## src/rtl/id_stage_pipe.sv

```systemverilog
// id_stage_pipe: handshaked MIPS decode stage holding IF/ID, ID/EX and the register file.
// Optional feature macro ID_BYPASS_EN: writeback data is written through to same-cycle ID reads.
module id_stage_pipe #(
   parameter int unsigned DATA_W  = 32,
   parameter int unsigned REG_NUM = 32
) (
   input  logic              clk,
   input  logic              reset,
   input  logic              in_valid,
   output logic              in_ready,
   input  logic [31:0]       in_instr,
   input  logic [31:0]       in_pc,
   input  logic [4:0]        in_exc,
   input  logic              hz_stall,
   input  logic              flush,
   input  logic              fwd_rs_en,
   input  logic              fwd_rt_en,
   input  logic [DATA_W-1:0] fwd_rs_data,
   input  logic [DATA_W-1:0] fwd_rt_data,
   input  logic              wb_we,
   input  logic [4:0]        wb_addr,
   input  logic [DATA_W-1:0] wb_data,
   output logic              redirect,
   output logic [31:0]       redirect_pc,
   output logic              out_valid,
   input  logic              out_ready,
   output logic [31:0]       out_instr,
   output logic [31:0]       out_pc,
   output logic [DATA_W-1:0] out_rs_data,
   output logic [DATA_W-1:0] out_rt_data,
   output logic [DATA_W-1:0] out_imm,
   output logic [4:0]        out_exc
);

   localparam int unsigned AW = (REG_NUM > 1) ? $clog2(REG_NUM) : 1;
   localparam logic [4:0] EXC_RI = 5'd10;

   logic              id_valid_q;
   logic [31:0]       id_instr_q, id_pc_q;
   logic [4:0]        id_exc_q;
   logic              out_valid_q;
   logic [31:0]       out_instr_q, out_pc_q;
   logic [DATA_W-1:0] out_rs_q, out_rt_q, out_imm_q;
   logic [4:0]        out_exc_q;
   logic [DATA_W-1:0] rf_q [REG_NUM];

   logic              advance, legal, kill, taken;
   logic [5:0]        op, dec_op;
   logic [31:0]       dec_instr, pc_plus4, br_target, target;
   logic [4:0]        dec_exc, rs_addr, rt_addr;
   logic [15:0]       imm16;
   logic [DATA_W-1:0] rs_rf, rt_rf, rs_val, rt_val, imm;

   // Faulted or undefined instructions travel down the pipe as an all-zero nop.
   always_comb begin
      op        = id_instr_q[31:26];
      legal     = op inside {6'h00, 6'h02, 6'h03, 6'h04, 6'h05, 6'h06, 6'h07, 6'h08, 6'h09,
                             6'h0a, 6'h0c, 6'h0d, 6'h0e, 6'h0f, 6'h23, 6'h2b};
      kill      = (id_exc_q != 5'd0) || !legal;
      dec_instr = kill ? 32'h0 : id_instr_q;
      dec_exc   = (id_exc_q != 5'd0) ? id_exc_q : (legal ? 5'd0 : EXC_RI);
      dec_op    = dec_instr[31:26];
      rs_addr   = dec_instr[25:21];
      rt_addr   = dec_instr[20:16];
      imm16     = dec_instr[15:0];
   end

   always_comb begin
      rs_rf = '0;
      rt_rf = '0;
      if (rs_addr != 5'd0 && 32'(rs_addr) < REG_NUM) rs_rf = rf_q[rs_addr[AW-1:0]];
      if (rt_addr != 5'd0 && 32'(rt_addr) < REG_NUM) rt_rf = rf_q[rt_addr[AW-1:0]];
`ifdef ID_BYPASS_EN
      if (wb_we && wb_addr == rs_addr && rs_addr != 5'd0 && 32'(rs_addr) < REG_NUM)
         rs_rf = wb_data;
      if (wb_we && wb_addr == rt_addr && rt_addr != 5'd0 && 32'(rt_addr) < REG_NUM)
         rt_rf = wb_data;
`endif
      rs_val = fwd_rs_en ? fwd_rs_data : rs_rf;
      rt_val = fwd_rt_en ? fwd_rt_data : rt_rf;
   end

   always_comb begin
      case (dec_op)
         6'h0c, 6'h0d, 6'h0e: imm = DATA_W'(imm16);
         6'h0f:               imm = DATA_W'(signed'({imm16, 16'h0000}));
         default:             imm = DATA_W'(signed'(imm16));
      endcase
   end

   always_comb begin
      pc_plus4  = id_pc_q + 32'd4;
      br_target = pc_plus4 + {{14{imm16[15]}}, imm16, 2'b00};
      taken     = 1'b0;
      target    = br_target;
      case (dec_op)
         6'h00: begin
            if (dec_instr[5:0] == 6'b001000) begin
               taken  = 1'b1;
               target = rs_val[31:0];
            end
         end
         6'h02, 6'h03: begin
            taken  = 1'b1;
            target = {pc_plus4[31:28], dec_instr[25:0], 2'b00};
         end
         6'h04: taken = (rs_val == rt_val);
         6'h05: taken = (rs_val != rt_val);
         6'h06: taken = rs_val[DATA_W-1] || (rs_val == '0);
         6'h07: taken = !rs_val[DATA_W-1] && (rs_val != '0);
         default: ;
      endcase
   end

   assign advance     = id_valid_q & ~hz_stall & (~out_valid_q | out_ready);
   assign in_ready    = ~id_valid_q | advance;
   assign redirect    = advance & taken & ~flush;
   assign redirect_pc = target;

   always_ff @(posedge clk) begin
      if (reset) begin
         id_valid_q  <= 1'b0;
         id_instr_q  <= '0;
         id_pc_q     <= '0;
         id_exc_q    <= '0;
         out_valid_q <= 1'b0;
         out_instr_q <= '0;
         out_pc_q    <= '0;
         out_rs_q    <= '0;
         out_rt_q    <= '0;
         out_imm_q   <= '0;
         out_exc_q   <= '0;
         for (int unsigned i = 0; i < REG_NUM; i++) rf_q[i] <= '0;
      end else begin
         if (flush) begin
            id_valid_q <= 1'b0;
         end else if (in_valid && in_ready) begin
            id_valid_q <= 1'b1;
            id_instr_q <= in_instr;
            id_pc_q    <= in_pc;
            id_exc_q   <= in_exc;
         end else if (advance) begin
            id_valid_q <= 1'b0;
         end

         if (flush) begin
            out_valid_q <= 1'b0;
         end else if (advance) begin
            out_valid_q <= 1'b1;
            out_instr_q <= dec_instr;
            out_pc_q    <= id_pc_q;
            out_rs_q    <= rs_val;
            out_rt_q    <= rt_val;
            out_imm_q   <= imm;
            out_exc_q   <= dec_exc;
         end else if (out_ready && out_valid_q) begin
            out_valid_q <= 1'b0;
         end

         // Writeback proceeds even while flushing.
         if (wb_we && wb_addr != 5'd0 && 32'(wb_addr) < REG_NUM)
            rf_q[wb_addr[AW-1:0]] <= wb_data;
      end
   end

   assign out_valid   = out_valid_q;
   assign out_instr   = out_instr_q;
   assign out_pc      = out_pc_q;
   assign out_rs_data = out_rs_q;
   assign out_rt_data = out_rt_q;
   assign out_imm     = out_imm_q;
   assign out_exc     = out_exc_q;

endmodule

```

## config.mk

```make
export PLATFORM = asap7
export DESIGN_NAME = id_stage_pipe
export DESIGN_NICKNAME = d
export VERILOG_FILES = /design/src/rtl/id_stage_pipe.sv
export SDC_FILE = /design/constraint.sdc
export NUM_CORES = 2
export LEC_CHECK = 0
export ABC_AREA = 1
export BUFFER_PORTS_ARGS = -buffer_cell BUFx4_ASAP7_75t_R
export CAP_MARGIN = 0
export CELL_PAD_IN_SITES_DETAIL_PLACEMENT = 2
export CELL_PAD_IN_SITES_GLOBAL_PLACEMENT = 2
export CORE_AREA = 1.2 1.2 44.6 66.4
export CORNER = BC
export CTS_CLUSTER_SIZE = 12
export DETAILED_ROUTE_END_ITERATION = 12
export DIE_AREA = 0 0 45.8 67.6
export PLACE_DENSITY = 0.84
export SYNTH_ARGS = -nofsm -noshare
export SYNTH_HDL_FRONTEND = slang
export SYNTH_SLANG_ARGS = --single-unit
```

## constraint.sdc

```tcl
# times in ps, capacitances in fF
create_clock -name clk -period 1219 [get_ports clk]
set_input_delay 121.9 -clock clk [delete_from_list [all_inputs] [get_ports clk]]
set_output_delay 121.9 -clock clk [all_outputs]
set_load 1 [all_outputs]
```

# [After elaboration in Yosys (flattened, before gate mapping)]
# Memories as Yosys holds them, arrays and structs flattened.
# Index checks and enable logic that the tools add are counted.
[word_totals] rom_bits=0 output_inout_bits=200 memories=1 latch_bits=0 ram_bits=1024 reg_bits=236 elab_cells=101 input_bits=179
[memory_table] memory="rf_q" depth=32 word_bits=32 read_ports=2 rd_ports_with_merged_regs=0 write_ports=32 line="45" source="logic [DATA_W-1:0] rf_q [REG_NUM];"
[classes] magnitude_cmp=0 n_mux=24 div=0 multipliers=0 eq_ne=28 shift=0 n_reduce_logical=25 bitwise_logic=10 addsub=2
[ops] op="$mux W32" n=7
[ops] op="$pmux W32 S2" n=2
[ops] op="$eq A6 B4 Y1 const B" n=12
[ops] op="$eq A6 B3 Y1 const B" n=8
[ops] op="$add A32 B3 Y32 const B" n=1
[ops] op="$add A32 B32 Y32" n=1
[ops] op="$eq A32 B32 Y1" n=1
[ops] op="$logic_not A32 Y1" n=1
[ops] op="$ne A32 B32 Y1" n=1
[ops] op="$reduce_bool A32 Y1" n=1
[ops] op="$reduce_or A32 Y1" n=1
[ops] op="$eq A6 B2 Y1 const B" n=4
[ops] op="$reduce_bool A5 Y1" n=4
[ops] op="$reduce_bool A16 Y1" n=1
[ops] op="$eq A6 B6 Y1 const B" n=2
[ops] op="$logic_not A6 Y1" n=2
[ops] op="$mux W1" n=11
[ops] op="$mux W5" n=2
[ops] op="$pmux W1 S6" n=1
[ops] op="$and A1 B1 Y1" n=4
[ops] op="$logic_and A1 B1 Y1" n=4
[ops] op="$mux W4" n=1
[ops] op="$not A1 Y1" n=4
[ops] op="$reduce_and A2 Y1" n=2
[ops] op="6 further kinds" n=11

# [Depth between registers and ports, before layout]
[logic_depth] depth_word=13 depth_mapped=26 mapped_depth_nobuf=24

# [Least setup slack after synthesis]
# OpenSTA, ideal clock, no wires.
[synth_timing] path_kind="register -> output" start="reg id_instr_q[31]" end="out redirect_pc[20]" required_time_ps=1097.1 arrival_ps=460.8 setup_slack_ps=636.3 stages_incl_launch_ff=22 n_path_buf=3 path_cell_list="DFFHQNx1 -> INVx2 -> NOR2x2 -> INVx1 -> NAND2x1 -> AOI21x1 -> NAND2x2 -> BUFx6f -> BUFx3 -> BUFx2 -> NOR2x1 -> NAND2x1 -> INVx1 -> FAx1 -> INVx1 -> AO21x1 -> AO21x1 -> AO21x1 -> AO21x1 -> AOI21x1 -> XNOR2x2 -> AO21x1"
[synth_between] elab_chain_len=10 word_cells_on_any_way=32 classes_between="add/sub: 1; eq/ne: 18; mux: 5; reduce/logical: 7; memory: 1"
[synth_rtl] element="from (decl)" line="39" source="logic [31:0] id_instr_q, id_pc_q;"
[synth_rtl] element="from (signal assigned)" line="139" source="id_instr_q <= in_instr;"
[synth_rtl] element="$eq A6 B2 Y1 (tied with other cells)" line="57" source="legal = op inside {6'h00, 6'h02, 6'h03, 6'h04, 6'h05, 6'h06, 6'h07, 6'h08, 6'h09,"
[synth_rtl] element="$reduce_bool A16 Y1" line="57"
[synth_rtl] element="$logic_not A1 Y1" line="59" source="kill = (id_exc_q != 5'd0) || !legal;"
[synth_rtl] element="$logic_or A1 B1 Y1" line="59"
[synth_rtl] element="$mux W32 (*)" line="60" source="dec_instr = kill ? 32'h0 : id_instr_q;"
[synth_rtl] element="branches (longest 4 deep; another with $add A32 B32 Y32)"
[synth_rtl] element="$pmux W32 S2 (*)" line="96" source="case (dec_op)"
[synth_rtl] element="to (decl)" line="24" source="output logic [31:0] redirect_pc,"
# Every way passes the cells marked *.

# [Worst setup path in the final report]
[layout_timing] start="reg id_instr_q[26]" end="out redirect"
[layout_between] elab_chain_len=13 word_cells_on_any_way=47 classes_between="eq/ne: 24; mux: 7; bitwise: 2; reduce/logical: 13; memory: 1"
[layout_rtl] element="$eq A6 B2 Y1 (tied with other cells)" line="57"
[layout_rtl] element="$reduce_bool A16 Y1" line="57"
[layout_rtl] element="$logic_not A1 Y1" line="59"
[layout_rtl] element="$logic_or A1 B1 Y1" line="59"
[layout_rtl] element="$mux W32 (*)" line="60"
[layout_rtl] element="$mem_v2 Z32 W32 or $reduce_bool A5 Y1 (tied branches)"
[layout_rtl] element="$mux W32" line="71" source="if (rs_addr != 5'd0 && 32'(rs_addr) < REG_NUM) rs_rf = rf_q[rs_addr[AW-1:0]];"
[layout_rtl] element="$mux W32" line="79" source="rs_val = fwd_rs_en ? fwd_rs_data : rs_rf;"
[layout_rtl] element="$reduce_bool A32 Y1 (tied with other cells)" line="110" source="6'h07: taken = !rs_val[DATA_W-1] && (rs_val != '0);"
[layout_rtl] element="$logic_and A1 B1 Y1 or $logic_or A1 B1 Y1 (tied branches)" line="110, 109"
[layout_rtl] element="$pmux W1 S6 (*)" line="96"
[layout_rtl] element="$and A1 B1 Y1 (*) (2 in a row)" line="117" source="assign redirect = advance & taken & ~flush;"
[layout_rtl] element="to (decl)" line="23" source="output logic redirect,"
# Mark *: on every way between the ends. The rest lies on a longest branch, timed or not.

==> qor.txt <==
run status = finished, violations left
violations in the final reports = capacitance limit, slew limit
fraction of synthesis flops using an asynchronous set or reset pin = 0
commonest cells after routing, fill and taps aside = INVx1_ASAP7_75t_R (1,347), DFFHQNx1_ASAP7_75t_R (1,224), AO32x1_ASAP7_75t_R (1,014)
final core area utilization = 0.4217
worst relative slew slack = -0.05226
summed area of non-filler cells in the final layout = 1183 µm²
area growth from synthesis to final layout = 5.666%
area post-placement = 1128 µm²
gp weighted congestion = 0.6522
most common cell after layout, fill and taps aside = INVx1_ASAP7_75t_R
clock root buffer = BUFx16f_ASAP7_75t_R
Worst Hold Margin = 36.39 ps
crit path max fanout = 30
final period demand of the worst path = 960.4 ps
number of placement rows = 240
count of boundary I/O pins = 379
number of buffers added to fix hold violations after cts = 0
data required time of the worst path = 1097 ps
1st-pass router iterations = 7
drt drc = 0
first-pass GRT wire length = 63.72 mm
clock sink count = 1,227
cell type of the slowest stage on the worst timing path = NAND2x2_ASAP7_75t_R
combined global-route utilization of all metal layers = 0.1756
worst endpoint data arrival time = 838 ps
highest achievable clock rate = 1041 MHz
synthesized instance count = 9,470
die outline width = 45.80 µm
vias in the first global route = 86.67k
TNS Setup = 0 ps
LEAKAGE = 776.1 nW
wire length reported by the detailed router = 47.17 mm
Chip Height = 67.60 µm
post-route clock skew = 19.13 ps
Slew @ Worst Pin = 336.7 ps
most used flip-flop cell after synthesis = DFFHQNx1_ASAP7_75t_R
final number of hold-violating endpoints = 0
VDD IR max = 0.002492 V
post-synthesis sequential area ratio = 0.3195
Startpoint Class = flop
count of final setup violators = 0
later-pin clock latency in the skew report = 101 ps
number of distinct library cell variants in the gate-level netlist after synthesis = 40
clock-pin slew on the worst setup and hold paths = 11 ps
Post-layout nets = 9,386
power density relative to cell area = 3539 nW/µm²
number of port buffers = 377
final antenna diode count = 0
netlist area before placement = 1120 µm²
cell repeated most along the worst path = NAND2x1_ASAP7_75t_R
Via density = 9.866
HPWL Detailed = 30.44 mm
share of the cycle needed by the critical path after routing = 0.7878
via count = 97.05k
post-CTS repair timing setup buffer count = 0
final critical-path setup slack = 258.6 ps
clock buffer depth = 3
Congestion Overflow GR = 0
number of antenna-violating nets in the routed design = 0
H-tree depth = 3
DIE AREA = 3096 µm²
Avg Synthesized Cell Area = 0.1183 µm²
Power, Total = 4.188 mW
pre-CTS worst setup slack = 363.7 ps
worst setup slack for register-to-register paths = 597 ps
fraction of layout instances using a drive strength above 1 = 0.1600
max-slew violation count = 64
synthesized flop and latch total = 1,227
Warnings, synthesis = 1
type of the worst setup path = flop to output port
number of clock buffers inserted by TritonCTS = 112
area of the core = 2806 µm²
DP Cell Count = 9,687
number of maximum-capacitance violations = 4
Initial Util = 0.3991
wire length per cell after detailed routing = 4.795 µm
worst hold path type = flop to flop
largest net degree at the start of global routing = 130
unrepaired setup endpoints after global routing = false
First DRT Iteration DRCs = 1,925
delay contributed by the slowest stage of the critical path = 80 ps
Crit. End Element = output port
filler-free cell count of the finished design = 9,837
syn nets = 9,650
ordered list of cells on the worst path = INVx2 -> NAND2x1 -> OAI21x1 -> AOI21x1 -> NAND2x2 -> NOR2x2 -> INVx3 -> AND3x1 -> AO21x1 -> BUFx3 -> NOR3x1 -> AOI21x1 -> XOR2x2 -> NAND2x1 -> NOR2x1 -> NAND2x1 -> NOR2x1 -> NAND2x1 -> AOI21x1 -> NAND2x1 -> AOI21x1 -> BUFx4
clock tree from TritonCTS = done
# resized after CTS = 0
-- cells by family (layout without fill, tap and decap cells) --
kind of cell	count (synthesis)	in the layout	share of synthesized area
AO/OA/AOI/OAI	3596	3596	0.3710
AND/OR/NAND/NOR	2262	2262	0.1818
flip-flops	1227	1227	0.3195
adder cells (fa/ha/maj)	2	2	0.0002994
other	1	1	0.00003906
XOR/XNOR	84	84	0.01203
buffers and inverters	2298	2064	0.1153
-- worst max-delay path: cells and delay by family, from the launching register on --
kind                      cells  cell delay (ps)
buffers and inverters         4              153
DFF                           1               55
and+or+nand+nor              11              324
AOI/OAI and AO/OA             6              109
xor gates and xnor gates      1               27
-- registers in the layout, summed over array words and instances (netlist names) --
register and cells:
rf_q 992, id_instr_q 32, id_pc_q 32, out_imm 32, out_pc 32, out_rs_data 32, out_rt_data 32, out_instr 31
id_exc_q 5, out_exc 5, id_valid_q 1, out_valid 1
-- cells in the mapped netlist, drive strengths merged (208+ instances only) --
master | number | area [µm²]
AND2 | 261 | 22.83
AO21 | 438 | 38.32
AO32 | 1014 | 118.3
AOI21 | 794 | 92.61
AOI211 | 208 | 36.39
BUF | 940 | 69.69
DFFHQN | 1227 | 357.8
INV | 1358 | 59.47
NAND2 | 926 | 81.12
NOR2 | 940 | 82.58
OA21 | 301 | 30.72
OAI21 | 731 | 85.26
-- final timing paths --
| check | start | to | cells past startpoint |
|---|---|---|---|
| max | id_instr_q[26] | redirect | 22 |
| min | out_pc[3] | out_pc[3] | 1 |
| max reg2reg | id_instr_q[26] | out_rt_data[22] | 14 |
| min reg2reg | out_pc[3] | out_pc[3] | 1 |
-- power breakdown --
group          leakage, nW  switching [mW]  internal (mW)  total (mW)
clock                 54.5           0.653           1.29        1.95
combinational          519           0.453          0.217       0.670
sequential             202          0.0203           1.55        1.57
total                  776            1.13           3.06        4.19
-- layout make-up --
class / instances / area (µm²)
Multi-Input combinational cell: 5944 / 634.5
Sequential cell: 1227 / 357.9
Clock buffer: 139 / 51.93
Fill cell: 16910 / 1623
Clock inverter: 5 / 1.983
Tap cell: 601 / 17.53
Inverter: 1358 / 59.60
Tie cell: 1 / 0.04374
Timing Repair Buffer: 562 / 59.97
-- layer usage --
layer | wire length, µm | track usage | share of wire
M2 | 13660 | 0.3446 | 0.29
M7 | 87 | 0.002690 | 0.0018
M3 | 24100 | 0.3856 | 0.51
M5 | 2259 | 0.05351 | 0.048
M6 | 61 | 0.001820 | 0.0013
M4 | 6996 | 0.06455 | 0.15
Note: power is estimated with default switching activity, not from simulation.
